===== src/rtl/cordic_sqrt_pkg.sv =====
// Shared constants, shift schedule and FSM encoding for the folded hyperbolic CORDIC square-root unit.
package cordic_sqrt_pkg;

    localparam int SYM_WIDTH_DEF = 1;
    localparam int INT_WIDTH_DEF = 1;
    localparam int DEC_WIDTH_DEF = 14;
    localparam int ITERS_DEF     = 14;
    localparam int INV_KH_Q14    = 19784;

    typedef enum logic [1:0] {
        IDLE,
        ITER,
        COMP,
        DONE
    } state_t;

    function automatic int calc_width(input int sym_w, input int int_w, input int dec_w);
        return sym_w + int_w + dec_w;
    endfunction

    // Shifts 4 and 13 are repeated so the hyperbolic iteration converges.
    function automatic int num_passes(input int iters);
        return iters + ((iters >= 4) ? 1 : 0) + ((iters >= 13) ? 1 : 0);
    endfunction

    function automatic int sched(input int idx, input int iters);
        int pos;
        int res;
        pos = 0;
        res = 1;
        for (int k = 1; k <= iters; k++) begin
            if (pos == idx) res = k;
            pos++;
            if (k == 4 || k == 13) begin
                if (pos == idx) res = k;
                pos++;
            end
        end
        return res;
    endfunction

    function automatic int a_min(input int dec_w);
        return 1 << (dec_w - 6);
    endfunction

    function automatic int a_max(input int dec_w);
        return 7 << (dec_w - 2);
    endfunction

    function automatic int inv_kh(input int dec_w);
        return (dec_w >= 14) ? (INV_KH_Q14 << (dec_w - 14)) : (INV_KH_Q14 >> (14 - dec_w));
    endfunction

    localparam int W_DEF = calc_width(SYM_WIDTH_DEF, INT_WIDTH_DEF, DEC_WIDTH_DEF);
    localparam int P_DEF = num_passes(ITERS_DEF);

endpackage


===== src/rtl/cordic_sqrt_seq_step.sv =====
// One hyperbolic-vectoring shift-add stage with a runtime shift amount; purely combinational.
module cordic_hyp_step #(
    parameter int W  = 16,
    parameter int SW = 4
) (
    input  logic signed [W-1:0] x_in,
    input  logic signed [W-1:0] y_in,
    input  logic        [SW-1:0] shift,
    output logic signed [W-1:0] x_out,
    output logic signed [W-1:0] y_out
);

    logic signed [W-1:0] x_sh;
    logic signed [W-1:0] y_sh;
    logic                d_neg;

    always_comb begin
        x_sh  = x_in >>> shift;
        y_sh  = y_in >>> shift;
        // Matching signs mean y is still pulling away from zero in the x direction.
        d_neg = (x_in[W-1] == y_in[W-1]);
        x_out = d_neg ? (x_in - y_sh) : (x_in + y_sh);
        y_out = d_neg ? (y_in - x_sh) : (y_in + x_sh);
    end

endmodule


===== src/rtl/cordic_sqrt_seq.sv =====
// Folded CORDIC square root: one shift-add stage reused over P passes under a small FSM.
// Define CORDIC_SQRT_GAIN_COMP_EN to add a COMP state that removes the hyperbolic gain.
module cordic_sqrt_seq
    import cordic_sqrt_pkg::*;
#(
    parameter int SYM_WIDTH = SYM_WIDTH_DEF,
    parameter int INT_WIDTH = INT_WIDTH_DEF,
    parameter int DEC_WIDTH = DEC_WIDTH_DEF,
    parameter int ITERS     = ITERS_DEF,
    localparam int W        = calc_width(SYM_WIDTH, INT_WIDTH, DEC_WIDTH)
) (
    input  logic         clk,
    input  logic         rst_n,
    input  logic         in_valid,
    output logic         in_ready,
    input  logic [W-1:0] in_data,
    output logic         out_valid,
    input  logic         out_ready,
    output logic [W-1:0] out_data,
    output logic         out_err,
    output logic         busy
);

    localparam int P  = num_passes(ITERS);
    localparam int CW = $clog2(P + 1);
    localparam int SW = $clog2(ITERS + 1);
    localparam logic signed [W-1:0] A_MIN   = W'(a_min(DEC_WIDTH));
    localparam logic signed [W-1:0] A_MAX   = W'(a_max(DEC_WIDTH));
    localparam logic signed [W-1:0] QUARTER = W'(1 << (DEC_WIDTH - 2));
    localparam logic [CW-1:0]       LAST    = CW'(P - 1);

    state_t              state_q, state_d;
    logic [CW-1:0]       cnt_q, cnt_d;
    logic signed [W-1:0] x_q, x_d, y_q, y_d;
    logic [W-1:0]        out_data_q, out_data_d;
    logic                out_err_q, out_err_d;

    logic signed [W-1:0] a_s;
    logic signed [W-1:0] x_step, y_step;
    logic [SW-1:0]       shift;
    logic                in_range;

    assign a_s      = in_data;
    assign in_range = (a_s >= A_MIN) && (a_s <= A_MAX);
    assign shift    = SW'(sched(int'(cnt_q), ITERS));

    cordic_hyp_step #(
        .W  (W),
        .SW (SW)
    ) u_step (
        .x_in  (x_q),
        .y_in  (y_q),
        .shift (shift),
        .x_out (x_step),
        .y_out (y_step)
    );

`ifdef CORDIC_SQRT_GAIN_COMP_EN
    localparam logic signed [W-1:0]   INV_KH  = W'(inv_kh(DEC_WIDTH));
    localparam logic signed [2*W-1:0] MAX_POS = {{(W+1){1'b0}}, {(W-1){1'b1}}};

    logic signed [2*W-1:0] prod;
    logic signed [2*W-1:0] prod_sh;
    logic [W-1:0]          comp_val;

    always_comb begin
        prod     = x_q * INV_KH;
        prod_sh  = prod >>> DEC_WIDTH;
        comp_val = (prod_sh > MAX_POS) ? MAX_POS[W-1:0] : prod_sh[W-1:0];
    end
`endif

    always_comb begin
        state_d    = state_q;
        cnt_d      = cnt_q;
        x_d        = x_q;
        y_d        = y_q;
        out_data_d = out_data_q;
        out_err_d  = out_err_q;
        case (state_q)
            IDLE: begin
                if (in_valid) begin
                    if (in_range) begin
                        // x^2 - y^2 = a, so the vectoring magnitude is sqrt(a).
                        x_d     = a_s + QUARTER;
                        y_d     = a_s - QUARTER;
                        cnt_d   = '0;
                        state_d = ITER;
                    end else begin
                        out_err_d  = 1'b1;
                        out_data_d = '0;
                        state_d    = DONE;
                    end
                end
            end
            ITER: begin
                x_d   = x_step;
                y_d   = y_step;
                cnt_d = cnt_q + CW'(1);
                if (cnt_q == LAST) begin
`ifdef CORDIC_SQRT_GAIN_COMP_EN
                    state_d = COMP;
`else
                    out_data_d = x_step;
                    state_d    = DONE;
`endif
                end
            end
`ifdef CORDIC_SQRT_GAIN_COMP_EN
            COMP: begin
                out_data_d = comp_val;
                state_d    = DONE;
            end
`endif
            DONE: begin
                if (out_ready) begin
                    out_err_d = 1'b0;
                    state_d   = IDLE;
                end
            end
            default: state_d = IDLE;
        endcase
    end

    always_ff @(posedge clk) begin
        if (!rst_n) begin
            state_q    <= IDLE;
            cnt_q      <= '0;
            x_q        <= '0;
            y_q        <= '0;
            out_data_q <= '0;
            out_err_q  <= 1'b0;
        end else begin
            state_q    <= state_d;
            cnt_q      <= cnt_d;
            x_q        <= x_d;
            y_q        <= y_d;
            out_data_q <= out_data_d;
            out_err_q  <= out_err_d;
        end
    end

    assign in_ready  = (state_q == IDLE);
    assign busy      = (state_q != IDLE);
    assign out_valid = (state_q == DONE);
    assign out_data  = out_data_q;
    assign out_err   = out_err_q;

endmodule


===== config.mk =====
export PLATFORM = ihp-sg13g2
export DESIGN_NAME = cordic_sqrt_seq
export DESIGN_NICKNAME = d
export VERILOG_FILES = /design/src/rtl/cordic_sqrt_pkg.sv /design/src/rtl/cordic_sqrt_seq_step.sv /design/src/rtl/cordic_sqrt_seq.sv
export SDC_FILE = /design/constraint.sdc
export NUM_CORES = 1
export LEC_CHECK = 0
export ABC_AREA = 1
export BUFFER_PORTS_ARGS = -buffer_cell sg13g2_buf_2
export CORE_ASPECT_RATIO = 2
export CORE_MARGIN = 25
export CORE_UTILIZATION = 50
export CTS_CLUSTER_DIAMETER = 200
export CTS_CLUSTER_SIZE = 6
export DETAILED_ROUTE_END_ITERATION = 10
export GPL_TIMING_DRIVEN = 0
export PLACE_DENSITY = 0.7
export SLEW_MARGIN = 20
export SYNTH_ARGS = -nofsm -noshare
export SYNTH_HDL_FRONTEND = slang
export SYNTH_SLANG_ARGS = --single-unit

===== constraint.sdc =====
create_clock -name clk -period 3.2 [get_ports clk]
set_input_delay 0.16 -clock clk [delete_from_list [all_inputs] [get_ports clk]]
set_output_delay 0.16 -clock clk [all_outputs]
set_load 0.02 [all_outputs]

**After elaboration in Yosys (flattened, before gate mapping)**

Cells that the tools add are included.

- Bits in registers: 56
- Logic and storage cells: 89

- Add/sub/neg operators: 7
- Magnitude comparators: 2
- Equal/unequal tests: 24
- Shift-type cells: 2
- Muxes and demuxes: 39
- Reductions and logical operators: 9

Operator list:

| cell | count |
|---|---|
| $mux W16 | 9 |
| $pmux W16 S2 | 3 |
| $mux W4 | 14 |
| $eq A5 B5 Y1 const A | 8 |
| $add A16 B16 Y16 | 2 |
| $sshr A16 B4 Y16 | 2 |
| $sub A16 B16 Y16 | 2 |
| $eq A4 B5 Y1 const A | 4 |
| $add A16 B14 Y16 const B | 1 |
| $ge A16 B10 Y1 const B | 1 |
| $le A16 B16 Y1 const B | 1 |
| $sub A16 B14 Y16 const B | 1 |
| $eq A3 B5 Y1 const A | 2 |
| $mux W2 | 5 |
| $mux W5 | 2 |
| $pmux W5 S2 | 1 |
| $reduce_and A4 Y1 | 2 |
| $ne A2 B2 Y1 const B | 3 |
| $pmux W2 S3 | 1 |
| $reduce_and A3 Y1 | 2 |
| $reduce_bool A2 Y1 | 3 |
| $add A5 B1 Y5 const B | 1 |
| $eq A2 B5 Y1 const A | 1 |
| $eq A5 B4 Y1 const B | 1 |
| 8 further kinds | 11 |

**Logic depth before layout (Yosys ltp)**

Gate-level depths: netlist (run 1).

- Depth after elaboration: 21
- Depth in mapped cells: 41
- Depth with buffers taken out: 38

**Hierarchy**

From an unflattened synthesis (run 1), not the netlist that was laid out.

- Cell total of the unflattened synthesis: 1065
- Area, all modules: 12165.4 um^2

Modules (own cells, without submodules):

| module | instances | cells an instance | area each (um^2) | sequential area each (um^2) |
|---|---|---|---|---|
| cordic_sqrt_seq | 1 | 412 | 6107.2 | 2743.4 |
| cordic_hyp_step | 1 | 653 | 6058.2 | 0.0 |

**Worst setup path before layout (run 1)**

No wires, ideal clock.

- Kind: register to register
- Start point: register cnt_q[1]
- End point: register y_q[14]
- Arrival time: 2835 ps
- Data required time: 3078 ps
- Setup slack: 243 ps
- Stages on the path, launching flop included: 38
- Clock period less this slack: 2957 ps
- Cell sequence: dfrbpq_1 -> buf_16 -> nand3_1 -> buf_4 -> nor2_2 -> nor2_2 -> buf_8 -> nand3_1 -> buf_4 -> buf_16 -> nand2_1 -> and2_1 -> a21oi_1 -> nand2_1 -> nand2_1 -> nand2_1 -> nand2_1 -> inv_1 -> (+2 left out) -> nand2b_1 -> nand2_1 -> xor2_1 -> nand2b_2 -> inv_1 -> nor2b_1 -> nand3_1 -> nand2_2 -> nand3b_1 -> nand2_1 -> nand3_1 -> nand2_2 -> nand3_1 -> nand2_1 -> nand2_2 -> nand2b_1 -> nand3_1 -> a21oi_2

- Word-level cells in the longest chain between the ends: 20
- Elaborated cells on any way between the ends: 35

RTL lines:

| element | line | RTL |
|---|---|---|
| from (decl) | cordic_sqrt_seq.sv:33 | `logic [CW-1:0] cnt_q, cnt_d;` |
| from (signal assigned) | cordic_sqrt_seq.sv:135 | `cnt_q <= cnt_d;` |
| $eq A2 B5 Y1 | cordic_sqrt_pkg.sv:32 | `if (pos == idx) res = k;` |
| $mux W2 | cordic_sqrt_pkg.sv:32 |  |
| $mux W4 (2 in a row) | cordic_sqrt_pkg.sv:32 |  |
| $mux W4 | cordic_sqrt_pkg.sv:35 | `if (pos == idx) res = k;` |
| $mux W4 (9 in a row) | cordic_sqrt_pkg.sv:32 |  |
| $mux W4 | cordic_sqrt_pkg.sv:35 |  |
| $mux W4 * | cordic_sqrt_pkg.sv:32 |  |
| $sshr A16 B4 Y16 * | cordic_sqrt_seq_step.sv:18 | `x_sh = x_in >>> shift;` |
| $add A16 B16 Y16 / $sub A16 B16 Y16 (equally long branches) | cordic_sqrt_seq_step.sv:23 | `y_out = d_neg ? (y_in - x_sh) : (y_in + x_sh);` |
| $mux W16 * | cordic_sqrt_seq_step.sv:23 |  |
| $pmux W16 S2 * | cordic_sqrt_seq.sv:80 | `case (state_q)` |
| to (signal assigned) | cordic_sqrt_seq.sv:137 | `y_q <= y_d;` |
| to (decl) | cordic_sqrt_seq.sv:34 | `logic signed [W-1:0] x_q, x_d, y_q, y_d;` |

Mark *: on every way between the ends. The rest lies on a longest branch, timed or not.
A chain may end at the register's enable or synchronous reset.

**Worst setup path in the final report (run 1)**

- Start point: register cnt_q[4]
- End point: register y_q[14]

The elaborated chain is that of the path after synthesis.

==> results of run 1 <==
-- cells in the mapped netlist, types with 9 or more instances --
cell / instances / area share
dfrbpq_1: 56 / 0.25
inv_1: 91 / 0.046
a221oi_1: 23 / 0.031
nand4_1: 24 / 0.024
nand2_1: 167 / 0.11
nor2b_1: 9 / 0.0075
nor2_1: 53 / 0.035
a21oi_1: 103 / 0.086
nand3_1: 116 / 0.097
o21ai_1: 67 / 0.056
nand2b_1: 27 / 0.023
buf_1: 23 / 0.015
nand2_2: 28 / 0.028
xnor2_1: 25 / 0.033
xor2_1: 10 / 0.013
nand3b_1: 20 / 0.023
buf_8: 21 / 0.046
-- placed cells by master (no fill, tap or decap), types with 27 or more instances in the layout --
master	n
nand2_2	68
nand3_1	116
buf_8	37
inv_1	82
a21oi_1	77
buf_2	64
a21oi_2	27
o21ai_1	67
tiehi	56
buf_1	238
nor2_1	44
nand2_1	127
dfrbpq_1	52
-- power by group through the flow --
| stage | Clock, mW | Sequential (mW) | Combinational (mW) |
|---|---|---|---|
| finish | 0.386 | 1.20 | 3.39 |
| global route | 0.411 | 1.21 | 3.71 |
| CTS | 0.389 | 1.20 | 3.27 |
| detailed placement | 0 | 1.20 | 2.39 |
| global placement | 0 | 1.20 | 2.30 |
| floorplan | 0 | 1.21 | 1.79 |
-- cells by family (layout without fill, tap and decap cells) --
logic type,Yosys count,after routing,share of synthesized area
AND/OR/NAND/NOR,478,478,0.3834
AO/OA/AOI/OAI,203,203,0.1835
buffers and inverters,152,450,0.1335
flip-flops,56,56,0.2523
XOR/XNOR,35,35,0.04671
other,1,56,0.0006673
-- metrics by stage --
step / setup WS, ps / area, um^2 / std cells / hold slack, ps / power, mW
floorplan: 243.5 / 11270 / 980 / 246.4 / 3.002
global placement: -517.0 / 11620 / 1018 / 295.0 / 3.502
detailed placement: -1681 / 11980 / 1067 / 303.9 / 3.592
CTS: -356.7 / 14520 / 1305 / 146.6 / 4.858
global route: -717.8 / 14400 / 1278 / 152.1 / 5.329
finish: -549.7 / 14400 / 1278 / 158.1 / 4.975
-- final timing paths --
check                           depth (start not counted)  slack (ps)      end
worst max-delay path                                   35        -550  y_q[14]
worst min-delay path                                    2         160  out_err
worst max register to register                         35        -550  y_q[14]
worst min register to register                          2         320  out_err
-- routing by layer --
| layer | share of wire | up-vias | global-route usage |
|---|---|---|---|
| Metal1 | - | 3816 | - |
| Metal2 | 0.46 | 3636 | 0.3312 |
| Metal3 | 0.33 | 696 | 0.1424 |
| Metal4 | 0.21 | 39 | 0.06303 |
| Metal5 | 0.0025 | - | 0 |
-- cell type report --
type                       instances  area (um^2)  area share
multi-input combinational        716         7016      0.4871
sequential                        56         2751      0.1910
timing repair buffer             293         2651      0.1840
buffer                            52        782.0     0.05429
inverter                          96        586.1     0.04069
tie                               56        406.4     0.02822
clock buffer                       9        212.3     0.01474
-- repair_timing --
item	4_1_cts	5_1_grt
pin swaps	79	77
setup buffers	261	51
resized for setup	113	64
endpoints found under the setup margin	47	42
-- flip-flops by register name, indices dropped and copies added, names as in the netlist --
signal and cells:
out_data 16, cnt_q 5, y_q 16, state_q 2
x_q 16, out_err 1
-- worst max-delay path: cells and delay by family, from the launching register on --
kind	cells	cell delay (ps)
buffers and inverters	8	750
xor gates and xnor gates	1	170
DFF	1	200
and+or+nand+nor	25	2450
AOI/OAI and AO/OA	1	80
==> flow_summary.ini, run 1 <==
[worst_setup_path]
critPathLaunch = cnt_q[4]
cpMaxStageDelayCell = dfrbpq_2
path_max_fanout = 8
worst_ep_required_time_ps = 3260
r2r-start = cnt_q[4]
endpoint_kind = flop
critPathLaunchType = flop
critPathArrivalTime_ps = 3810
worst-setup-path-type = flop to flop
max_stage_delay_ps = 200

[flow_run]
cap_violations = 0

[timing]
drv_slew = 0
fin_crit_ps = 3750
setup_viol = 26
hold_viol = 0
tns_ps = -7329
period_share = 1.172
clock_skew_ps = 4.494
grt_setup_unrepaired = yes
fanout_violations = 0
relSlewSlack = 0.7682
fmax_ghz = 0.2667
final.setup.worst_slack_ps = -549.7
tightestPinTransition_ps = 581.3

[global_routing]
antenna_found_initial = 0
grt_pass1_wl_um = 55060
grt_overflow = 0
grt_max_degree = 9
grt.total_usage = 0.1263
grt_pass1_vias = 7829

[die]
die_y_um = 258.6
start_util = 0.5139
io_pins = 40
placementRows = 54
die_x_um = 154.3
dieArea_um2 = 39890
core_area_um2 = 21160
taps = 0

[synth]
synth.distinct_cells = 36
syn_inst = 925
ys_warn_count = 1
synth_area_um2 = 10880
ys_ff_latch = 56
ys_seq_area_frac = 0.2523
synth_ff_type = dfrbpq_1
syn_avg_cell_area_um2 = 11.76

[routing]
wl_metal3_um = 12090
drtIter0Drc = 721
wl_metal2_um = 16580
ant_nets = 0
firstDrtPassIters = 5
route.metal4.wl_um = 7660
dr_total_vias = 8187
wl_um = 36430
wl_per_cell_um = 28.50
drc = 0
routed_via_density = 6.406

[cells_and_area]
diodes = 0
drive_gt1_frac = 0.2011
fillers = 1164
fin_util = 0.6806
final_nets = 1300
syn_to_final_growth_pct = 32.45

[clock_tree]
cts_htree_levels = 3
cts_inserted_buffers = 9
clockBufferDepth = 2
clkTransAtPathRegs_ps = 30
cts_tree = done
cts_sinks = 56
clk_latency_ps = 180
ctsHoldBuffers = 0
cts_root_buf = buf_8

[power]
seq_power_share = 0.241
p_comb_frac = 0.681
ir_drop_mv = 3.864
p_sw_mw = 2.172
p_clk_frac = 0.078
p_int_mw = 2.802
powerDensity_nw_per_um2 = 345.3
p_leak_nw = 504.1
switching_share = 0.4367

[outcome]
outcome = finished, violations left
violations = setup timing

[place]
post-dp-hpwl_um = 27290
gp_congestion = 0.5361
portBuffers = 38

[min_path]
hold_class = input port to flop
hold_start = out_ready
No activity file was read; power rests on OpenSTA's default activity.
==> run 2: changes to the inputs <==
ABC_AREA = unset   (was 1)
PLACE_DENSITY = 0.69   (was 0.7)
==> run 2 against run 1 <==
  * The flow still finishes with violations (setup timing)
  * Design area increased by 36%
  * Sequential cell count unchanged
  * Global-route usage increased by 2.4 points
  * Routed wire length increased by 58%
  * Sequential power decreased by 8%
  * Worst setup slack got worse by 460 ps
  * Cell count increased by 29%
  * Clock power increased by 53%
  * Register-to-register slack got worse by 460 ps
  * Core utilization increased by 0.35 points
  * Sequential share of layout area decreased by 5.1 points
  * Clock skew decreased by 2.0 ps
==> flow_summary.ini, run 2 <==
[timing]
relSlewSlack = 0.8311
hold_viol = 0
setup_viol = 36
fanout_violations = 0
whs_ps = 167.6
drv_slew = 0
tightestPinTransition_ps = 423.4
fmax_ghz = 0.2375
grt_setup_unrepaired = yes
period_share = 1.316
tns_ps = -21050
fin_crit_ps = 4211
final.setup.worst_slack_ps = -1011
clock_skew_ps = 2.485

[die]
dieArea_um2 = 50020
core_area_um2 = 28690
die_x_um = 171.1
io_pins = 40
placementRows = 63
taps = 0
die_y_um = 292.3
start_util = 0.5115

[outcome]
violations = setup timing
outcome = finished, violations left

[routing]
wl_um = 57550
routed_via_density = 7.315
drtIter0Drc = 1579
firstDrtPassIters = 7
wl_per_cell_um = 34.86
dr_total_vias = 12077
ant_nets = 0
drc = 0

[worst_setup_path]
reg2reg_to = x_q[15]
r2r-start = cnt_q[3]
critPathLaunchType = flop
path_max_fanout = 8
rr_worst_depth = 34
worst_ep_required_time_ps = 3270
cpMaxStageDelayCell = a221oi_1
critPathArrivalTime_ps = 4280
endpoint_kind = flop
critical_path.most_common_cell = buf_16
max_stage_delay_ps = 290
worst-setup-path-type = flop to flop
reg2reg_slack_ps = -1010

[synth]
synth_ff_type = dfrbpq_1
synth_top_area_frac = 0.1870
synth_area_um2 = 14670
yosysMostFrequentCell = a21oi_1
ys_warn_count = 1
syn_inst = 1232
ys_seq_area_frac = 0.1870
synth_top_area_cell = dfrbpq_1
ys_ff_latch = 56
synth.distinct_cells = 36
syn_avg_cell_area_um2 = 11.91
ys_top_cells_by_count = a21oi_1, nand2_1, o21ai_1
synthTopCellsByArea = dfrbpq_1, a21oi_1, o21ai_1, nand2_1, nor2_1

[clock_tree]
cts_root_buf = buf_8
clk_latency_ps = 220
cts_tree = done
cts_htree_levels = 3
cts_inserted_buffers = 9
cts_sinks = 56
clkTransAtPathRegs_ps = 30
clockBufferDepth = 2

[min_path]
min_path_cells = 3
min_to = state_q[1]
hold_start = out_ready
hold_class = input port to flop

[cells_and_area]
drive_gt1_frac = 0.1787
layout_common_cells = buf_1, o21ai_1, nand2_1
final_nets = 1673
fin_util = 0.6841
final_common_cell = buf_1
syn_to_final_growth_pct = 33.75
diodes = 0
instances_no_fill = 1651

[global_routing]
grt_overflow = 0
grt_pass1_wl_um = 80560
antenna_found_initial = 0
grt.total_usage = 0.1498
grt_max_degree = 9
grt_pass1_vias = 10414

[flow_run]
cap_violations = 0

[power]
p_leak_nw = 696.1
powerDensity_nw_per_um2 = 267.3
ir_drop_mv = 6.827

[place]
dp_cells = 1413
portBuffers = 37
post-dp-hpwl_um = 45240
gp_congestion = 0.6383
run 2: changes by cell type after synthesis, moves of 45 or more:
cell,delta
buf_1,+73
nand3_1,-45
nor2_1,+54
nor3_1,+48
o21ai_1,+56
run 2: power breakdown:
part	switching (mW)	internal (mW)
Sequential	0.0346	1.06
Clock	0.206	0.384
Combinational	2.03	1.53
Total	2.27	2.98
run 2: final cells by class:
| class | count | area [um^2] |
|---|---|---|
| buffer | 133 | 1481 |
| clock buffer | 9 | 386.5 |
| fill | 1489 | 9063 |
| inverter | 47 | 257.6 |
| multi-input combinational | 989 | 10850 |
| sequential | 56 | 2745 |
| tie | 56 | 406.4 |
| timing repair buffer | 361 | 3504 |
run 2: cell families (layout without fill, tap and decap cells):
family | after synthesis | in the layout | synth area share
DFF | 56 | 56 | 0.1870
and+or+nand+nor | 538 | 538 | 0.3274
AOI/OAI and AO/OA | 351 | 351 | 0.2425
other | 1 | 56 | 0.0004946
muxes | 46 | 46 | 0.08272
buffers and inverters | 186 | 550 | 0.1065
xor gates and xnor gates | 54 | 54 | 0.05342
run 2: worst max-delay path by stage:
stage	slack, ps	to	depth (start not counted)	start
2_1_floorplan	-10	y_q[14]	27	cnt_q[2]
3_3_place_gp	-1270	x_q[14]	26	cnt_q[1]
3_5_place_dp	-2220	x_q[14]	29	cnt_q[3]
4_1_cts	-820	x_q[15]	33	cnt_q[3]
5_1_grt	-1090	y_q[11]	31	cnt_q[3]
6_report	-1010	x_q[15]	34	cnt_q[3]
run 2: routing by layer:
metal	GRT usage	up-vias	wire length [um]
Metal3	0.1561	1264	17450
Metal4	0.09697	90	15810
Metal1	-	5223	-
Metal2	0.3807	5500	23870
Metal5	0	-	408
run 2: critical path: cells and delay by family (launching register included):
kind	cells	cell delay [ps]
buffers and inverters	15	1430
AO/OA/AOI/OAI	4	650
multiplexers	2	440
AND/OR/NAND/NOR	13	1320
flip-flops	1	180
run 2: metrics by stage:
step	total power [mW]	cell area (um^2)	setup slack, ps
finish	5.246	19630	-1011
detailed placement	3.768	16150	-2215
CTS	4.815	18610	-824.3
global route	5.484	19630	-1089
global placement	3.653	15510	-1272
floorplan	3.010	15170	-10.51
run 2: repair_timing:
item                                    CTS  global route
pin swaps                                87           102
endpoints found under the setup margin   43            45
hold buffers                              0             0
setup buffers                           189           109
gates resized for setup                 118           103
==> run 3: changes to the inputs <==
PLACE_DENSITY = 0.67   (was 0.69)
clock period = 5.2 ns   (was 3.2 ns; I/O delays follow)
==> run 3 against run 2 <==
  * The run now ends clean
  * Worst hold slack improved by 97 ps
  * Clock skew rose by 1.4 ps
  * Cell count fell by 13%
  * Critical endpoint unchanged
  * Critical path depth fell by 3
  * Non-clock buffer count fell by 219
  * Die area did not move
  * Register-to-register slack improved by 1100 ps
  * Sequential power fell by 39%
  * Total power fell by 47%
  * Sequential share of layout area rose by 2.6 points
==> flow_summary.ini, run 3 (same netlist as run 2, synthesis figures left out) <==
[power]
ir_drop_mv = 5.058
powerDensity_nw_per_um2 = 166.9
p_leak_nw = 803.6

[global_routing]
grt_pass1_vias = 9318
grt.total_usage = 0.1408
grt_max_degree = 9
grt_pass1_wl_um = 74650
grt_overflow = 0
antenna_found_initial = 0

[cells_and_area]
fin_util = 0.5776
syn_to_final_growth_pct = 12.92
diodes = 0
final_nets = 1454
final_common_cell = buf_1
drive_gt1_frac = 0.08589
instances_no_fill = 1432
layout_common_cells = buf_1, a21oi_1, nand2_1, o21ai_1, nor2_1
fillers = 1790

[place]
portBuffers = 37
gp_congestion = 0.6290
post-dp-hpwl_um = 45340
dp_cells = 1413

[clock_tree]
clk_latency_ps = 220
clkTransAtPathRegs_ps = 30
clockBufferDepth = 2
cts_htree_levels = 3
cts_sinks = 56
cts_root_buf = buf_8
cts_tree = done
cts_inserted_buffers = 9

[timing]
fmax_ghz = 0.1969
period_share = 0.9766
hold_viol = 0
fin_crit_ps = 5078
clock_skew_ps = 3.911
grt_setup_unrepaired = yes
relSlewSlack = 0.7788
setup_viol = 0
drv_slew = 0
tightestPinTransition_ps = 554.7
fanout_violations = 0

[die]
die_y_um = 292.3
taps = 0
placementRows = 63
core_area_um2 = 28690
io_pins = 40
start_util = 0.5115
dieArea_um2 = 50020
die_x_um = 171.1

[outcome]
outcome = finished, final reports clean

[min_path]
hold_start = out_ready
min_path_cells = 3
min_to = state_q[1]
hold_class = input port to flop

[routing]
route.metal4.wl_um = 13640
wl_per_cell_um = 37.00
wl_metal3_um = 16450
wl_metal2_um = 22750
topRoutingLayerUsed = Metal5
wl_um = 52990
firstDrtPassIters = 5
routed_via_density = 7.534
drc = 0
dr_total_vias = 10789
ant_nets = 0
drtIter0Drc = 1402

[worst_setup_path]
reg2reg_slack_ps = 120
r2r-start = cnt_q[2]
path_max_fanout = 8
cpMaxStageDelayCell = mux4_1
endpoint_kind = flop
worst_ep_required_time_ps = 5260
critPathArrivalTime_ps = 5140
rr_worst_depth = 31
critPathLaunchType = flop
worst-setup-path-type = flop to flop
reg2reg_to = x_q[15]
max_stage_delay_ps = 320

[flow_run]
cap_violations = 0
==> run 3: cell types whose count changed in the layout (fill, tap and decap cells not counted), sizes merged <==
cell / previous run / this run
buf: 503 / 284
==> run 3: worst max-delay path, delay by kind of cell (launching register included) <==
kind | cells | cell delay [ps]
buffers and inverters | 12 | 1730
AND/OR/NAND/NOR | 11 | 1590
flip-flops | 1 | 180
multiplexers | 3 | 680
AO/OA/AOI/OAI | 5 | 750
==> run 3: worst max-delay path by stage <==
stage / start / depth (start not counted) / to
after detailed placement: cnt_q[2] / 30 / out_data[14]
after floorplan: cnt_q[2] / 27 / y_q[14]
final: cnt_q[2] / 31 / x_q[15]
after CTS: cnt_q[2] / 30 / out_data[14]
after global routing: cnt_q[3] / 33 / y_q[12]
after global placement: cnt_q[3] / 25 / x_q[14]
==> run 3: final cells by class <==
type / instances / area, um^2 / area share
tie: 56 / 406.4 / 0.02453
inverter: 47 / 255.8 / 0.01544
buffer: 139 / 1308 / 0.07894
timing repair buffer: 136 / 1069 / 0.06449
sequential: 56 / 2743 / 0.1656
multi-input combinational: 989 / 10400 / 0.6277
clock buffer: 9 / 386.5 / 0.02332
==> run 3: report_power, final <==
group | internal (mW) | switching [mW]
clock | 0.236 | 0.131
sequential | 0.655 | 0.0198
combinational | 0.651 | 1.07
==> run 3: through the flow <==
stage	setup WS, ps	total power, mW	TNS, ps	instance area (um^2)	hold WS, ps
after floorplan	1868	1.840	0	15070	307.1
after global placement	728.6	2.246	0	15410	286.9
after detailed placement	-268.6	2.315	-1861	16060	289.1
after CTS	58.30	2.700	0	16490	255.6
after global routing	-27.46	2.910	-37.66	16570	259.8
final	121.8	2.766	0	16570	264.2
==> run 3: repair_timing <==
action	4_1_cts	5_1_grt
setup buffers	3	7
hold buffers	0	0
gates cloned	0	0
gates resized for setup	3	5
pin swaps	0	5
setup endpoints to repair	13	14
==> run 3: metal layers <==
layer   up-vias  global-route usage
Metal5        -                   0
Metal4       35             0.07549
Metal2     4879              0.3712
Metal3     1104              0.1485
Metal1     4771                   -
